--- src/rtl/rsa_sequencer.sv ---
// Host-side command sequencer for a small RSA encryption core: latches commands,
// pulses the core's input type for one cycle and returns ciphertext results.
module rsa_sequencer #(
  parameter int unsigned TIMEOUT_CYCLES = 4095
) (
  input  logic        clk,
  input  logic        rst,
  input  logic        cmd_valid,
  output logic        cmd_ready,
  input  logic [1:0]  cmd_type,
  input  logic [12:0] cmd_data,
  output logic        res_valid,
  input  logic        res_ready,
  output logic [15:0] res_data,
  output logic [12:0] res_plain,
  output logic [12:0] core_data,
  output logic [2:0]  core_type,
  input  logic        core_done,
  input  logic [15:0] core_result,
  output logic        busy,
  output logic        err
);

  localparam int unsigned CNT_W =
    ($clog2(TIMEOUT_CYCLES + 1) > 12) ? $clog2(TIMEOUT_CYCLES + 1) : 12;

  typedef enum logic [2:0] {
    S_IDLE, S_SETUP, S_PULSE, S_GAP, S_WAIT, S_RESP
  } state_t;

  state_t             state_q, state_d;
  logic               gap_q, gap_d;
  logic [1:0]         type_q, type_d;
  logic [CNT_W-1:0]   tmo_q, tmo_d;
  logic [12:0]        core_data_q, core_data_d;
  logic [2:0]         core_type_q, core_type_d;
  logic               res_valid_q, res_valid_d;
  logic [15:0]        res_data_q, res_data_d;
  logic [12:0]        res_plain_q, res_plain_d;
  logic               busy_q, busy_d;
  logic               err_q, err_d;

  always_comb begin
    state_d     = state_q;
    gap_d       = gap_q;
    type_d      = type_q;
    tmo_d       = tmo_q;
    core_data_d = core_data_q;
    res_data_d  = res_data_q;
    res_plain_d = res_plain_q;
    err_d       = err_q;

    unique case (state_q)
      S_IDLE: begin
        if (cmd_valid) begin
          if (cmd_type == 2'd3) begin
            err_d = 1'b1;
          end else begin
            core_data_d = cmd_data;
            type_d      = cmd_type;
            state_d     = S_SETUP;
          end
        end
      end
      S_SETUP: state_d = S_PULSE;
      S_PULSE: begin
        gap_d   = 1'b0;
        state_d = S_GAP;
      end
      S_GAP: begin
        if (gap_q) begin
          tmo_d   = '0;
          state_d = (type_q == 2'd0) ? S_WAIT : S_IDLE;
        end else begin
          gap_d = 1'b1;
        end
      end
      S_WAIT: begin
        tmo_d = tmo_q + 1'b1;
        if (core_done) begin
          res_data_d  = core_result;
          res_plain_d = core_data_q;
          state_d     = S_RESP;
        end else if (tmo_d == CNT_W'(TIMEOUT_CYCLES)) begin
          res_data_d  = '1;
          res_plain_d = core_data_q;
          err_d       = 1'b1;
          state_d     = S_RESP;
        end
      end
      S_RESP: begin
        if (res_ready) state_d = S_IDLE;
      end
      default: state_d = S_IDLE;
    endcase

    // Outputs are registered from the next state so they align with the state they describe.
    core_type_d = (state_d == S_PULSE) ? ({1'b0, type_d} + 3'd1) : 3'd0;
    res_valid_d = (state_d == S_RESP);
    busy_d      = (state_d != S_IDLE);
  end

  always_ff @(posedge clk) begin
    if (rst) begin
      state_q     <= S_IDLE;
      gap_q       <= 1'b0;
      type_q      <= 2'd0;
      tmo_q       <= '0;
      core_data_q <= '0;
      core_type_q <= '0;
      res_valid_q <= 1'b0;
      res_data_q  <= '0;
      res_plain_q <= '0;
      busy_q      <= 1'b0;
      err_q       <= 1'b0;
    end else begin
      state_q     <= state_d;
      gap_q       <= gap_d;
      type_q      <= type_d;
      tmo_q       <= tmo_d;
      core_data_q <= core_data_d;
      core_type_q <= core_type_d;
      res_valid_q <= res_valid_d;
      res_data_q  <= res_data_d;
      res_plain_q <= res_plain_d;
      busy_q      <= busy_d;
      err_q       <= err_d;
    end
  end

  assign cmd_ready = (state_q == S_IDLE);
  assign res_valid = res_valid_q;
  assign res_data  = res_data_q;
  assign res_plain = res_plain_q;
  assign core_data = core_data_q;
  assign core_type = core_type_q;
  assign busy      = busy_q;
  assign err       = err_q;

endmodule

--- config.mk ---
export PLATFORM = asap7
export DESIGN_NAME = rsa_sequencer
export DESIGN_NICKNAME = d
export VERILOG_FILES = /design/src/rtl/rsa_sequencer.sv
export SDC_FILE = /design/constraint.sdc
export NUM_CORES = 1
export LEC_CHECK = 0
export ABC_AREA = 1
export BUFFER_PORTS_ARGS = -buffer_cell BUFx2_ASAP7_75t_R
export CAP_MARGIN = 20
export CORE_MARGIN = 1
export CORE_UTILIZATION = 40
export CORNER = TC
export CTS_BUF_LIST = BUFx4_ASAP7_75t_R BUFx8_ASAP7_75t_R
export DETAILED_ROUTE_END_ITERATION = 8
export HOLD_SLACK_MARGIN = 15.0
export PLACE_DENSITY = 0.66
export SLEW_MARGIN = 10
export SYNTH_ARGS = -nofsm -noshare
export SYNTH_HDL_FRONTEND = slang
export SYNTH_SLANG_ARGS = --single-unit
--- constraint.sdc ---
# times in ps, capacitances in fF
create_clock -name clk -period 460 [get_ports clk]
set_input_delay 0 -clock clk [delete_from_list [all_inputs] [get_ports clk]]
set_output_delay 0 -clock clk [all_outputs]
set_load 2 [all_outputs]
--- asap7_excerpts/config.mk ---
# From asap7/config.mk (excerpt)
# A value set with ?= is a default, which the design's own settings replace.
export DONT_USE_CELLS          = *x1p*_ASAP7* *xp*_ASAP7*
export DONT_USE_CELLS          += SDF* ICG*
export IO_PLACER_H             ?= M4
export IO_PLACER_V             ?= M5
export PLACE_DENSITY ?= 0.60
export MIN_ROUTING_LAYER       ?= M2
export MIN_CLK_ROUTING_LAYER   ?= M4
export MAX_ROUTING_LAYER       ?= M7
--- asap7_excerpts/tech.lef ---
# From asap7/lef/asap7_tech_1x_201209.lef (excerpt)
LAYER M2
  TYPE ROUTING ;
  DIRECTION HORIZONTAL ;
  WIDTH 0.018 ;
  PITCH 0.045 0.036 ;
END M2
LAYER M3
  TYPE ROUTING ;
  DIRECTION VERTICAL ;
  PITCH 0.036 ;
  WIDTH 0.018 ;
END M3
LAYER M4
  TYPE ROUTING ;
  DIRECTION HORIZONTAL ;
  PITCH 0.048 ;
  WIDTH 0.024 ;
END M4
LAYER M5
  TYPE ROUTING ;
  DIRECTION VERTICAL ;
  PITCH 0.048 ;
  WIDTH 0.024 ;
END M5
LAYER M6
  TYPE ROUTING ;
  DIRECTION HORIZONTAL ;
  PITCH 0.064 ;
  WIDTH 0.032 ;
END M6
LAYER M7
  TYPE ROUTING ;
  DIRECTION VERTICAL ;
  PITCH 0.064 ;
  WIDTH 0.032 ;
  TYPE ROUTING ;
  DIRECTION VERTICAL ;
END M7
# From asap7/lef/asap7sc7p5t_28_R_1x_220121a.lef (excerpt)
SITE asap7sc7p5t
  CLASS CORE ;
  SIZE 0.054 BY 0.270 ;
END asap7sc7p5t
--- asap7_excerpts/setRC.tcl ---
# From asap7/setRC.tcl (excerpt)
# Resistance in kohm and capacitance in fF, per um of wire. Final timing uses extracted values instead.
set_layer_rc -layer M2 -resistance 4.62311E-02 -capacitance 1.84542E-01
set_layer_rc -layer M3 -resistance 3.63251E-02 -capacitance 1.53955E-01
set_layer_rc -layer M4 -resistance 2.03083E-02 -capacitance 1.89434E-01
set_layer_rc -layer M5 -resistance 1.93005E-02 -capacitance 1.71593E-01
set_layer_rc -layer M6 -resistance 1.18619E-02 -capacitance 1.76146E-01
set_layer_rc -layer M7 -resistance 1.25311E-02 -capacitance 1.47030E-01
set_wire_rc -signal -resistance 3.23151E-02 -capacitance 1.73323E-01
set_wire_rc -clock -resistance 5.13971E-02 -capacitance 1.44549E-01
--- asap7_excerpts/cells.lib ---
/* An excerpt, not the whole library; the values are those that the flow read. It holds, for a
   selection of cell families, the type with the most instances after synthesis (run 1). It also
   covers part of the worst setup path after layout (run 1). Some of that path's arcs have their
   delay table, with only the index points near the path's slews and loads. The other tables are
   samples, cut to their first index points. All files have the units and conditions of the first.
   Other cells, attributes and tables are omitted. */
/* asap7/lib/NLDM/asap7sc7p5t_INVBUF_RVT_TT_nldm_220122.lib.gz */
library (asap7sc7p5t_INVBUF_RVT_TT_nldm_211120) {
  delay_model : table_lookup;
  capacitive_load_unit (1,ff);
  leakage_power_unit : "1pW";
  time_unit : "1ps";
  voltage_unit : "1V";
  nom_temperature : 25;
  nom_voltage : 0.7;
  operating_conditions (PVT_0P7V_25C) {
    process : 1;
    temperature : 25;
    voltage : 0.7;
  }
  lu_table_template (delay_template_7x7_x1) {
    variable_1 : input_net_transition;
    variable_2 : total_output_net_capacitance;
  }
  cell (BUFx3_ASAP7_75t_R) {
    area : 0.08748;
    pin (Y) {
      direction : output;
      function : "A";
      max_capacitance : 92.16;
      timing () {
        related_pin : "A";
        timing_sense : positive_unate;
        timing_type : combinational;
        cell_fall (delay_template_7x7_x1) {
          index_1 ("80, 160");
          index_2 ("11.52, 23.04");
          values ( \
            "50.3196, 63.009", \
            "62.9923, 75.8811" \
          );
        }
      }
    }
    pin (A) {
      direction : input;
      capacitance : 0.62959;
      rise_capacitance : 0.62959;
      fall_capacitance : 0.629566;
    }
  }
  cell (INVx1_ASAP7_75t_R) {
    area : 0.04374;
    leakage_power () {
      value : 51.1588;
    }
    pin (Y) {
      direction : output;
      function : "!A";
      max_capacitance : 46.08;
      timing () {
        related_pin : "A";
        timing_sense : negative_unate;
        timing_type : combinational;
        cell_fall (delay_template_7x7_x1) {
          index_1 ("40, 80");
          index_2 ("1.44, 2.88, 5.76");
          values ( \
            "17.8226, 24.5832, 35.049", \
            "23.7179, 33.1966, 47.1425" \
          );
        }
      }
    }
    pin (A) {
      direction : input;
      capacitance : 0.619928;
      rise_capacitance : 0.619928;
      fall_capacitance : 0.619647;
    }
  }
}
/* asap7/lib/NLDM/asap7sc7p5t_OA_RVT_TT_nldm_211120.lib.gz */
library (asap7sc7p5t_OA_RVT_TT_nldm_211120) {
  lu_table_template (delay_template_7x7_x1) {
    variable_1 : input_net_transition;
    variable_2 : total_output_net_capacitance;
  }
  power_lut_template (power_template_7x7_x1) {
    variable_1 : input_transition_time;
    variable_2 : total_output_net_capacitance;
  }
  cell (OA21x2_ASAP7_75t_R) {
    area : 0.10206;
    leakage_power () {
      value : 177.822;
    }
    pin (Y) {
      direction : output;
      function : "(A1 * B) + (A2 * B)";
      max_capacitance : 92.16;
      internal_power () {
        related_pin : "B";
        when : "(!A1 * A2)";
        rise_power (power_template_7x7_x1) {
          index_1 ("5, 10, 20");
          index_2 ("1.44, 2.88, 5.76");
          values ( \
            "0.171632, 0.179926, 0.188341", \
            "0.167973, 0.176017, 0.184647", \
            "0.163838, 0.167562, 0.176935" \
          );
        }
      }
    }
    pin (A1) {
      direction : input;
      capacitance : 0.554684;
      rise_capacitance : 0.547145;
      fall_capacitance : 0.554684;
    }
    pin (A2) {
      direction : input;
      capacitance : 0.584891;
      rise_capacitance : 0.583924;
      fall_capacitance : 0.584891;
    }
    pin (B) {
      direction : input;
      capacitance : 0.572654;
      rise_capacitance : 0.572654;
      fall_capacitance : 0.565111;
    }
  }
  cell (OAI21x1_ASAP7_75t_R) {
    area : 0.11664;
    pin (Y) {
      direction : output;
      function : "(!A1 * !A2) + (!B)";
      max_capacitance : 46.08;
      timing () {
        related_pin : "A2";
        timing_sense : negative_unate;
        timing_type : combinational;
        cell_rise (delay_template_7x7_x1) {
          index_1 ("40, 80");
          index_2 ("1.44, 2.88, 5.76");
          values ( \
            "21.4119, 27.9083, 39.3948", \
            "27.3503, 35.5232, 49.1045" \
          );
        }
      }
    }
    pin (A1) {
      direction : input;
      capacitance : 1.1124;
      rise_capacitance : 1.1124;
      fall_capacitance : 1.09705;
    }
    pin (A2) {
      direction : input;
      capacitance : 0.952497;
      rise_capacitance : 0.952497;
      fall_capacitance : 0.952422;
    }
    pin (B) {
      direction : input;
      capacitance : 1.25069;
      rise_capacitance : 1.24855;
      fall_capacitance : 1.25069;
    }
  }
}
/* asap7/lib/NLDM/asap7sc7p5t_SEQ_RVT_TT_nldm_220123.lib */
library (asap7sc7p5t_SEQ_RVT_TT_nldm_220123) {
  lu_table_template (delay_template_7x7) {
    variable_1 : input_net_transition;
    variable_2 : total_output_net_capacitance;
  }
  power_lut_template (passive_power_template_7x1) {
    variable_1 : input_transition_time;
  }
  cell (DFFHQNx1_ASAP7_75t_R) {
    area : 0.2916;
    leakage_power () {
      value : 229.737;
    }
    pin (QN) {
      direction : output;
      function : "IQN";
      max_capacitance : 46.08;
      timing () {
        related_pin : "CLK";
        timing_sense : non_unate;
        timing_type : rising_edge;
        cell_fall (delay_template_7x7) {
          index_1 ("20, 40");
          index_2 ("5.76, 11.52, 23.04");
          values ( \
            "76.3841, 97.0178, 135.181", \
            "82.014, 102.663, 140.816" \
          );
        }
      }
    }
    pin (CLK) {
      direction : input;
      capacitance : 0.474736;
      rise_capacitance : 0.474467;
      fall_capacitance : 0.474736;
      internal_power () {
        when : "(!D * !QN)";
        fall_power (passive_power_template_7x1) {
          index_1 ("5, 10, 20");
          values ( \
            "0.573837, 0.570405, 0.564506" \
          );
        }
      }
    }
    pin (D) {
      direction : input;
      capacitance : 0.558822;
      rise_capacitance : 0.558822;
      fall_capacitance : 0.555706;
    }
    ff (IQN,IQNN) {
      clocked_on : "CLK";
      next_state : "!D";
    }
  }
}
/* asap7/lib/NLDM/asap7sc7p5t_SIMPLE_RVT_TT_nldm_211120.lib.gz */
library (asap7sc7p5t_SIMPLE_RVT_TT_nldm_211120) {
  lu_table_template (delay_template_7x7_x1) {
    variable_1 : input_net_transition;
    variable_2 : total_output_net_capacitance;
  }
  cell (AND2x2_ASAP7_75t_R) {
    area : 0.08748;
    leakage_power () {
      value : 149.786;
    }
    pin (Y) {
      direction : output;
      function : "(A * B)";
      max_capacitance : 92.16;
      timing () {
        related_pin : "B";
        timing_sense : positive_unate;
        timing_type : combinational;
        cell_fall (delay_template_7x7_x1) {
          index_1 ("20, 40, 80, 160");
          index_2 ("1.44, 2.88");
          values ( \
            "24.3725, 27.4639", \
            "30.8326, 34.0313", \
            "39.9316, 43.3393", \
            "52.7046, 56.5145" \
          );
        }
      }
    }
    pin (A) {
      direction : input;
      capacitance : 0.483326;
      rise_capacitance : 0.483326;
      fall_capacitance : 0.470103;
    }
    pin (B) {
      direction : input;
      capacitance : 0.526322;
      rise_capacitance : 0.526025;
      fall_capacitance : 0.526322;
    }
  }
  cell (NAND3x2_ASAP7_75t_R) {
    area : 0.2916;
    pin (Y) {
      direction : output;
      function : "(!A) + (!B) + (!C)";
      max_capacitance : 92.16;
      timing () {
        related_pin : "B";
        timing_sense : negative_unate;
        timing_type : combinational;
        cell_rise (delay_template_7x7_x1) {
          index_1 ("40, 80");
          index_2 ("5.76, 11.52");
          values ( \
            "34.2778, 45.954", \
            "46.7584, 60.8962" \
          );
        }
      }
    }
    pin (A) {
      direction : input;
      capacitance : 2.64384;
      rise_capacitance : 2.63564;
      fall_capacitance : 2.64384;
    }
    pin (B) {
      direction : input;
      capacitance : 2.58437;
      rise_capacitance : 2.58437;
      fall_capacitance : 2.48256;
    }
    pin (C) {
      direction : input;
      capacitance : 2.38467;
      rise_capacitance : 2.38467;
      fall_capacitance : 2.26772;
    }
  }
  cell (NOR2x1_ASAP7_75t_R) {
    area : 0.08748;
    leakage_power () {
      value : 82.0628;
    }
    pin (Y) {
      direction : output;
      function : "(!A * !B)";
      max_capacitance : 46.08;
    }
    pin (A) {
      direction : input;
      capacitance : 1.00136;
      rise_capacitance : 0.963743;
      fall_capacitance : 1.00136;
    }
    pin (B) {
      direction : input;
      capacitance : 1.01718;
      rise_capacitance : 1.01718;
      fall_capacitance : 1.01471;
    }
  }
  cell (NOR2x2_ASAP7_75t_R) {
    area : 0.1458;
    pin (Y) {
      direction : output;
      function : "(!A * !B)";
      max_capacitance : 92.16;
      timing () {
        related_pin : "B";
        timing_sense : negative_unate;
        timing_type : combinational;
        cell_fall (delay_template_7x7_x1) {
          index_1 ("20, 40");
          index_2 ("1.44, 2.88");
          values ( \
            "11.8038, 14.945", \
            "15.4181, 19.7415" \
          );
        }
      }
    }
    pin (A) {
      direction : input;
      capacitance : 1.93079;
      rise_capacitance : 1.86264;
      fall_capacitance : 1.93079;
    }
    pin (B) {
      direction : input;
      capacitance : 2.05083;
      rise_capacitance : 2.05083;
      fall_capacitance : 2.04352;
    }
  }
}
-- Word-level counts from Yosys, hierarchy flattened
Index checks and enable logic that the tools add are counted.
- bits in registers: 66
- bits in latches: 0
- RAM bits: 0
- ROM bits: 0
- input port bits: 36
- output and inout bits: 49
- logic and storage cells: 64
- memories: 0
- $add $sub $neg: 2
- multiply operators: 0
- div/mod/pow operators: 0
- magnitude comparators: 0
- equality and inequality tests: 14
- shifts and indexed selects: 0
- multiplexer cells: 23
- bitwise operators: 2
- reductions and logical operators: 12
- operators with widths (kind ; count):
    16-bit two-way mux ; 2
    13-bit two-way mux ; 2
    12-bit one-hot mux with 2 select lines ; 1
    3-bit two-way mux ; 7
    3-bit one-hot mux with 6 select lines ; 1
    12-bit by 1-bit adder with 12-bit output, second input constant ; 1
    12-bit equality test, second input constant ; 1
    12-bit two-way mux ; 1
    3-bit by 2-bit equality test with 1-bit output, second input constant ; 3
    3-bit equality test, second input constant ; 3
    2-bit != test, second input constant ; 4
    2-bit nonzero test ; 4
    2-bit two-way mux ; 3
    5-bit AND reduction ; 1
    1-bit two-way mux ; 4
    1-bit one-hot mux with 2 select lines ; 2
    2-bit AND reduction ; 2
    2-bit by 1-bit adder with 3-bit output, second input constant ; 1
    3-bit by 1-bit equality test with 1-bit output, second input constant ; 1
    3-bit logical NOT ; 1
    3-bit AND reduction ; 1
    3-bit nonzero test ; 1
    2-bit equality test, second input constant ; 1
    2-bit logical NOT ; 1
    3 further kinds ; 4

-- Depth between registers and ports, before layout
Gate-level depths: netlist (run 1).
- word-level depth: 8
- depth in mapped cells: 11
- gate-level depth less buffers: 10

-- Least setup slack after synthesis (run 1)
OpenSTA, ideal clock, no wires.
- path type: reg-to-reg
- from: register tmo_q[2]
- to: register res_plain_q[10] (netlist: res_plain[10])
- library setup time: 20.5 ps
- arrival time: 292.0 ps
- data required time: 439.5 ps
- slack: 147.5 ps
- cell stages (with the launch flop): 12
- path buffers: 1
- clock period less this slack: 312.5 ps
- cells stage by stage: DFFHQNx1 > NOR2x2 > NAND2x2 > NOR2x2 > NAND2x1 > NAND2x1 > NOR2x1 > NAND2x1 > OAI21x1 > BUFx3 > OAI21x1 > NOR2x2
- word-level cells in the longest chain between the ends: 4
- ends and longest elaborated chain (element ; line ; source):
    from (decl) ; 34 ; logic [CNT_W-1:0] tmo_q, tmo_d;
    from (signal assigned) ; 120 ; tmo_q <= tmo_d;
    12-bit by 1-bit adder with 12-bit output ; 79 ; tmo_d = tmo_q + 1'b1;
    12-bit equality test ; 84 ; end else if (tmo_d == CNT_W'(TIMEOUT_CYCLES)) begin
    2-bit nonzero test (no line) ; n/a ;
    2-bit AND reduction (no line) ; n/a ;
    to (signal assigned) ; 125 ; res_plain_q <= res_plain_d;
    to (decl) ; 39 ; logic [12:0] res_plain_q, res_plain_d;
No other way between the ends.
A chain may end at the register's enable or synchronous reset.

-- Worst setup path in the final report (run 1)
- from: register state_q[0]
- to: register res_plain_q[11] (netlist: res_plain[11])
- word-level cells in the longest chain between the ends: 2
- ends and longest elaborated chain (element ; line ; source):
    from (decl) ; 31 ; state_t state_q, state_d;
    from (signal assigned) ; 117 ; state_q <= state_d;
    3-bit equality test ; 53 ; unique case (state_q)
    2-bit AND reduction (no line) ; n/a ;
No other way between the ends.

-- The excerpt's cells in the synthesized netlist (run 1)
- instances and area (library cell ; count ; area of all instances (µm²)):
    INVx1 ; 74 ; 3.237
    DFFHQNx1 ; 66 ; 19.246
    OA21x2 ; 43 ; 4.389
    AND2x2 ; 26 ; 2.274
    NOR2x1 ; 19 ; 1.662
    OAI21x1 ; 17 ; 1.983
    NOR2x2 ; 12 ; 1.750
    BUFx3 ; 3 ; 0.262
    NAND3x2 ; 1 ; 0.292
    other types (17) ; 96 ; 9.914
    all cells ; 357 ; 45.008

-- Cell delays on the worst setup path of the routed design (run 1)
With extracted wires. A load is pins plus wire; the timer also models wire resistance, so a delay can differ from the table's value at that load.
- path type: reg-to-reg
- launch clock arrival: 60.5 ps
- arc by arc (library cell ; pins ; edge in and out ; wire delay to the input (ps) ; input slew (ps) ; load capacitance (fF) ; arc delay (ps)):
    DFFHQNx1 ; CLK->QN ; rise->fall ; 0.0 ; 21.3 ; 7.28 ; 81.9
    NAND3x2 ; B->Y ; fall->rise ; 0.6 ; 65.2 ; 9.22 ; 49.8
    INVx1 ; A->Y ; rise->fall ; 0.6 ; 60.6 ; 5.03 ; 37.9
    AND2x2 ; B->Y ; fall->fall ; 0.5 ; 48.5 ; 1.23 ; 32.3
    INVx2 ; A->Y ; fall->rise ; 0.0 ; 10.3 ; 11.95 ; 28.0
    OAI21x1 ; B->Y ; rise->fall ; 2.8 ; 58.5 ; 18.09 ; 74.0
    BUFx3 ; A->Y ; fall->fall ; 1.7 ; 125.8 ; 14.23 ; 59.5
    OAI21x1 ; A2->Y ; fall->rise ; 1.5 ; 41.8 ; 2.27 ; 25.4
    NOR2x2 ; B->Y ; rise->fall ; 0.2 ; 35.0 ; 0.66 ; 12.3
- arrival time: 469.5 ps
- data required time: 516.8 ps
- slack: 47.3 ps

==> results of run 1 <==
-- critical path, stage by stage (launching register included) --
cell	delay [ps]
DFFHQNx1_ASAP7_75t_R	82
NAND3x2_ASAP7_75t_R	50
INVx1_ASAP7_75t_R	38
AND2x2_ASAP7_75t_R	32
INVx2_ASAP7_75t_R	28
OAI21x1_ASAP7_75t_R	74
BUFx3_ASAP7_75t_R	59
OAI21x1_ASAP7_75t_R	25
NOR2x2_ASAP7_75t_R	12
-- state kept, by name, indices dropped and copies added, names as in the netlist, 2 cells and up --
signal	cells
res_data	16
core_type	3
res_plain	13
type_q	2
tmo_q	12
core_data	13
state_q	3
-- cell usage after synthesis --
| cell type | number |
|---|---|
| OR4x1_ASAP7_75t_R | 1 |
| OA21x2_ASAP7_75t_R | 43 |
| AO21x1_ASAP7_75t_R | 18 |
| AO22x1_ASAP7_75t_R | 3 |
| NAND2x2_ASAP7_75t_R | 3 |
| BUFx3_ASAP7_75t_R | 3 |
| BUFx6f_ASAP7_75t_R | 1 |
| NOR2x1_ASAP7_75t_R | 19 |
| INVx2_ASAP7_75t_R | 1 |
| OAI22x1_ASAP7_75t_R | 4 |
| NOR3x1_ASAP7_75t_R | 2 |
| AND3x1_ASAP7_75t_R | 9 |
| NOR2x2_ASAP7_75t_R | 12 |
| BUFx2_ASAP7_75t_R | 12 |
| NAND3x1_ASAP7_75t_R | 2 |
| AOI21x1_ASAP7_75t_R | 4 |
| OAI21x1_ASAP7_75t_R | 17 |
| DFFHQNx1_ASAP7_75t_R | 66 |
| OR3x1_ASAP7_75t_R | 4 |
| XOR2x1_ASAP7_75t_R | 1 |
| NAND3x2_ASAP7_75t_R | 1 |
| AND2x2_ASAP7_75t_R | 26 |
| XOR2x2_ASAP7_75t_R | 2 |
| NAND2x1_ASAP7_75t_R | 13 |
| INVx1_ASAP7_75t_R | 74 |
| OA211x2_ASAP7_75t_R | 16 |
-- where the power goes --
group	switching (W)	internal, W
clock network	0.0000623	0.0000433
registers	0.00000517	0.000182
logic	0.0000314	0.0000354
total	0.0000989	0.000261
-- cells in the final DEF, fill, tap and decap left out, drive strengths merged, types with 4 or more instances in the layout --
cell type  count
AND3           9
OR3            4
OA211         16
AOI21          4
AO21          18
OAI21         17
AND2          26
BUF          189
NAND2         16
OA21          43
NOR2          31
INV           80
OAI22          4
DFFHQN        66
-- metrics by stage --
stage / total power, W / cell area [um2] / utilization
global route: 0.000371 / 60.4 / 0.560
finish: 0.000360 / 60.4 / 0.560
detailed placement: 0.000248 / 52.3 / 0.484
CTS: 0.000362 / 60.4 / 0.560
floorplan: 0.000233 / 45.0 / -
global placement: 0.000248 / 52.3 / 0.484
-- per-layer routing --
layer | wire [um] | track usage | up-vias
M1 | - | - | 1476
M2 | 362 | 0.162 | 1754
M3 | 441 | 0.149 | 174
M4 | 84 | 0.0256 | 55
M5 | 32 | 0.0249 | 0
M6 | 0 | 0 | 0
M7 | 0 | 0 | -
-- how the worst max path moves through the flow --
stage,start,end
after CTS,state_q[0],res_plain[11]
final,state_q[0],res_plain[11]
after global routing,state_q[0],res_plain[11]
after detailed placement,tmo_q[2],res_plain[11]
after floorplan,tmo_q[2],res_plain[10]
after global placement,state_q[0],res_plain[11]
-- layout make-up --
cell class / count / area [um2] / share of cell area
inverters: 75 / 3.31 / 0.0548
repair buffers: 179 / 13.1 / 0.217
clock buffers: 10 / 1.02 / 0.0169
well taps: 76 / 2.22 / 0.0367
clock inverters: 5 / 0.379 / 0.00627
multi-input cells: 200 / 21.2 / 0.350
flip-flops and latches: 66 / 19.2 / 0.318
-- logic make-up (layout without fill, tap and decap cells) --
logic type,after synthesis,after routing,synth area share
buffers and inverters,91,269,0.102
AOI/OAI and AO/OA,105,105,0.250
xor gates and xnor gates,3,3,0.0110
DFF,66,66,0.428
and+or+nand+nor,92,92,0.210
==> results.txt, run 1 <==
* Average wire length per cell after detail routing: 1.51 um
- Netlist area before placement: 45.0 um2
- Netlist cell types: 26
* Initial standard-cell utilization of the core: 0.417
- Routed via count: 3,459
- After the flow finishes, the layout carries non-filler instances totaling 611.
* Number of nets in the finished design: 567
- Via density per instance: 5.66
* Share of the cycle needed by the critical path after routing: 0.897
* Worst Hold Slack: 17.3 ps
- For this design the ratio of total power to cell area is 5950 nW/um2.
- Worst endpoint data arrival time: 470 ps
* Req. time, crit path: 517 ps
- PnR worst setup slack: 47.3 ps
- Hold EP: core_data[4]
* Ys Warns: 1
* Hold violation count in the final report: 0
* Post-Route Setup TNS: 0 ps
* #FFs+latches synth: 66
- Resized Gates After CTS: 0
- CP max FO: 23
- Count of filler cells inserted in the layout: 556
* Cell count after placement: 504
* Number of port buffers: 84
- Worst flop-to-flop path endpoint: res_plain[11]
- For this run, design rule violations remaining after detail routing come to 0.
- For this run, the detailed router's first-pass iteration total came to 3.
* Sort of element at the end of the critical path: flip-flop
- Entering global routing, the biggest net connects 33 pins.
- In this run the critical register-to-register path is launched from state_q[0].
* Syn Area/Cell: 0.126 um2
- The worst register-to-register path has a setup slack of 47 ps.
- Counting every net in the synthesized netlist gives 393.
- Remaining global-route overflow: 0
* Sinks on the clock net: 66
- Sorting the synthesized cells by area gives the leading types as DFFHQNx1_ASAP7_75t_R (43%), OA21x2_ASAP7_75t_R (9.8%), INVx1_ASAP7_75t_R (7.2%).
- Post-detail-place hpwl: 636 um
* Clock buffer count from CTS: 9
* Gate Count Post-Synth: 357
* Area growth, synth to finish: 34.3%
* Cell taking the most area after synthesis: DFFHQNx1_ASAP7_75t_R
* Routability congestion estimate from global placement: 0.542
- Vias in the first global route: 3,495
* Leakage power of the design: 58.2 nW
* Htree depth: 3
* Residual antenna-violating net count after detailed routing: 0
- Number of cells on the worst hold path: 5
- Setup repair after global routing left no endpoint under its margin.
* Iter 0 DRT Violations: 60
- The number of slew-limit violations in the final report came to 0.
* I/O pin count: 85
- No sink is reached through more buffers than the 2 on the longest clock path.
- In this run the clock root is driven by a BUFx4_ASAP7_75t_R.
* Core footprint: 108 um2
- Clock insertion delay at the later pin of the skew report: 61 ps
* Clock slew at the register clock pins of the worst setup and hold paths: 23 ps
- Die Height: 12.6 um
* Type of the tightest min-delay check: input pin to flip-flop
- Std-Cell Rows: 38
* Startpoint of the lowest-slack hold path: cmd_data[4]
- IR drop worst, VDD: 2.04 mV
- Die width: 12.6 um
- Gr usage total: 0.0740
- In this run the post-CTS setup repair buffer count came out at 0.
* CTS Hold Bufs: 92
- Highest Clock Rate: 2420 MHz
- At the placement stage, the worst setup path has a slack of 48.7 ps.
- Count of endpoints failing setup in the final report: 0
- The clock arrives with 4.28 ps of skew.
* Kind of launch point of the worst setup path: flip-flop
* Die Footprint: 159 um2
* Slew Limit Headroom: 0.473
- Share of cells above drive strength 1: 0.559
- At the pin with the least slew margin, the transition time is 169 ps.
- Register area share after synthesis: 0.428
* First-pass GRT wire length: 1570 um
- Minimum clock period after layout: 413 ps
- Outcome: finished clean
- Diodes inserted: 0
* Final WL: 921 um
* Critical path type: flip-flop to flip-flop
- The tool flagged a number of max-cap violations equal to 0.
- Fraction of post-synthesis cell area in the top cell type by area: 0.428
- TritonCTS clock tree: built
- Measured in cells, the most critical reg-to-reg path has a length of 8.
(Power assumes the default switching activity.)
==> run 2: changes to the inputs <==
- ABC_AREA: 1 -> not set
==> results.txt, run 2 <==
- The run finished with clean final reports.
- RSZ-0062 raised after global routing: false
- In the final layout, the share of cells above drive strength 1 is 0.557.
* Most frequent cells after synthesis: DFFHQNx1_ASAP7_75t_R (66), INVx1_ASAP7_75t_R (65), OA21x2_ASAP7_75t_R (39)
- The HPWL after detailed placement is 638 um.
- Biggest area contributors in the synthesized netlist: DFFHQNx1_ASAP7_75t_R (43%), OA21x2_ASAP7_75t_R (8.8%), INVx1_ASAP7_75t_R (6.3%)
- DRC violation count after routing: 0
- Area used by sequential logic in the layout: 19.2 um2
- The analysis attributes to cell leakage a power of 56.9 nW.
- For this run, the share of the core covered by cells in the final layout is 0.547.
* Slew Limit Fails: 0
* Worst Hold Slack: 15.0 ps
* Vias in the first global route: 3,642
* Sort of element at the end of the critical path: flip-flop
- In this run, synthesis produced a sequential element count of 66.
* Kind of launch point of the worst setup path: flip-flop
- By instance count, the leading cell after synthesis is DFFHQNx1_ASAP7_75t_R.
- CTS Root Buffer Type: BUFx4_ASAP7_75t_R
* Critical path type: flip-flop to flip-flop
* Number of nets in the synthesized netlist: 381
* CP max FO: 29
- The count of final hold-check violations is 0.
- Most used cells in the layout excluding fill and tap cells: BUFx2_ASAP7_75t_R (189), DFFHQNx1_ASAP7_75t_R (66), INVx1_ASAP7_75t_R (65)
- TritonCTS built the clock tree.
* Maximum clock insertion buffer count: 2
* Ys Warns: 1
- For this design the ratio of total power to cell area is 6090 nW/um2.
* Gate Count Post-Synth: 345
- Dividing the detail-routed wire length by the instance count gives 1.61 um.
- I/O pin count: 85
- Across the VDD grid, the largest voltage drop is 2.74 mV.
- The register with the most flip-flops in the layout has 16 of them.
- Diodes inserted: 0
- The library cell used most frequently in the layout, excluding fill and tap cells, is BUFx2_ASAP7_75t_R.
- The core region is 111 um2.
* Main flop type after synthesis: DFFHQNx1_ASAP7_75t_R
* Post-Place Setup Slack: 106 ps
* Std-Cell Rows: 39
- Multi-input gate area in the final layout: 20.9 um2
- In this run the cell area of the synthesized design comes to 45.1 um2.
- Final Skew: 4.01 ps
- The detail route stage leaves a number of antenna-violating nets equal to 0.
* Number of max-cap violations: 0
- The initial utilization of the core area, before any placement, comes to 0.405.
- Number of port buffers: 84
* Cells traversed along the worst timing path: OR3x2, OR5x1, XNOR2x1, AO32x1, BUFx3, OA21x2
- In this run, the number of DRC markers left after iteration 0 of detailed routing was 59.
- Resized Gates After CTS: 0
- Across every metal layer, demand over resource in global routing totals 0.0750.
- Length of the first detailed-routing pass in iterations: 6
- Fraction of post-synthesis cell area in the top cell type by area: 0.427
- Largest net degree at the start of global routing: 32
- The biggest area contributor in the post-synthesis netlist is DFFHQNx1_ASAP7_75t_R.
* Clock slew at the register clock pins of the worst setup and hold paths: 22 ps
- Slowest cell on the critical path: DFFHQNx1_ASAP7_75t_R
- Number of nets in the finished design: 561
* Die Height: 12.6 um
* Register area share after synthesis: 0.427
- Htree depth: 3
* Peak per-stage delay on the critical path: 84 ps
- Type of the tightest min-delay check: input pin to flip-flop
* Final WL: 977 um
- Transition time of the tightest slew-check pin: 144 ps
- A synthesized cell averages 0.131 um2.
- Slew Limit Headroom: 0.551
- Die width: 12.6 um
- Clock buffer count from CTS: 9
- From synthesis to final layout, the design area changed by 35.1%.
* Remaining global-route overflow: 0
* CTS Hold Bufs: 101
* Post-synth ARST share: 0
- The die covers 159 um2.
* Sinks on the clock net: 66
* Highest Clock Rate: 2790 MHz
- In the final timing run, aggregate negative setup slack is 0 ps.
- At the end of routability-driven placement, the weighted congestion stood at 0.562.
- Via density per instance: 6.22
- Number of post-CTS setup repair buffers: 0
- Clock insertion delay at the later pin of the skew report: 62 ps
- Minimum clock period after layout: 358 ps
- PnR worst setup slack: 102 ps
* First-pass GRT wire length: 1590 um
- For the worst setup path, the data arrival time is 407 ps.
- For flop-to-flop paths, the worst setup slack is 102 ps.
- Count of endpoints failing setup in the final report: 0
- Count of filler cells inserted in the layout: 589
- Detailed routing inserted a total of 3,769 vias.
- Dividing the final minimum period by the clock period gives 0.778.
- Req. time, crit path: 509 ps
- Netlist cell types: 31
-- run 2: changes by cell type after synthesis, moves of 5 or more --
cell                  before  now
AOI221x1_ASAP7_75t_R       0   13
NOR2x1_ASAP7_75t_R        19    6
OR2x2_ASAP7_75t_R          0   13
NOR2x2_ASAP7_75t_R        12    0
AND2x2_ASAP7_75t_R        26   15
AO21x1_ASAP7_75t_R        18    8
OR4x1_ASAP7_75t_R          1   11
INVx1_ASAP7_75t_R         74   65
OR3x1_ASAP7_75t_R          4   12
BUFx2_ASAP7_75t_R         12   19
OAI21x1_ASAP7_75t_R       17   12
-- run 2: area by class of cell --
cell class | count | share of cell area
Timing Repair Buffer | 193 | 0.232
Inverter | 65 | 0.0467
Clock buffer | 12 | 0.0237
Multi-Input combinational cell | 190 | 0.342
Sequential cell | 66 | 0.316
Tap cell | 78 | 0.0373
Clock inverter | 2 | 0.00239
-- run 2: routing by layer --
metal	wire [um]	vias to the layer above	global-route usage
M1	-	1524	-
M6	0	0	0
M3	463	214	0.151
M2	385	1973	0.162
M4	89	58	0.0286
M5	39	0	0.0242
M7	0	-	0
-- run 2: cell families (layout without fill, tap and decap cells) --
family / Yosys count / in the layout / share of synthesized area
AOI/OAI and AO/OA: 100 / 100 / 0.269
buffers and inverters: 89 / 272 / 0.111
and+or+nand+nor: 88 / 88 / 0.186
DFF: 66 / 66 / 0.427
xor gates and xnor gates: 2 / 2 / 0.00744
-- run 2: path summary, 6_finish.rpt --
check / startpoint / to / depth (start not counted)
max: tmo_q[0] / res_data[1] / 6
min: rst / res_plain[9] / 4
max reg2reg: tmo_q[0] / res_data[1] / 6
min reg2reg: core_data[7] / res_plain[7] / 1
-- run 2: metrics by stage --
step	power, W	instance area, um2	cells
after detailed placement	0.000244	51.7	487
final	0.000371	60.9	606
after global routing	0.000382	60.9	606
after global placement	0.000244	51.7	487
after floorplan	0.000231	45.1	345
after CTS	0.000372	60.7	602
-- run 2: report_power, final --
part           internal (W)  switching (W)  total (W)
clock network     0.0000583      0.0000575   0.000116
registers          0.000180     0.00000659   0.000186
logic             0.0000402      0.0000290  0.0000692
-- run 2: worst max-delay path, delay by kind of cell (launching register included) --
family	cells	cell delay [ps]
XOR/XNOR	1	28
buffers and inverters	1	49
AO/OA/AOI/OAI	2	67
AND/OR/NAND/NOR	2	112
flip-flops	1	84
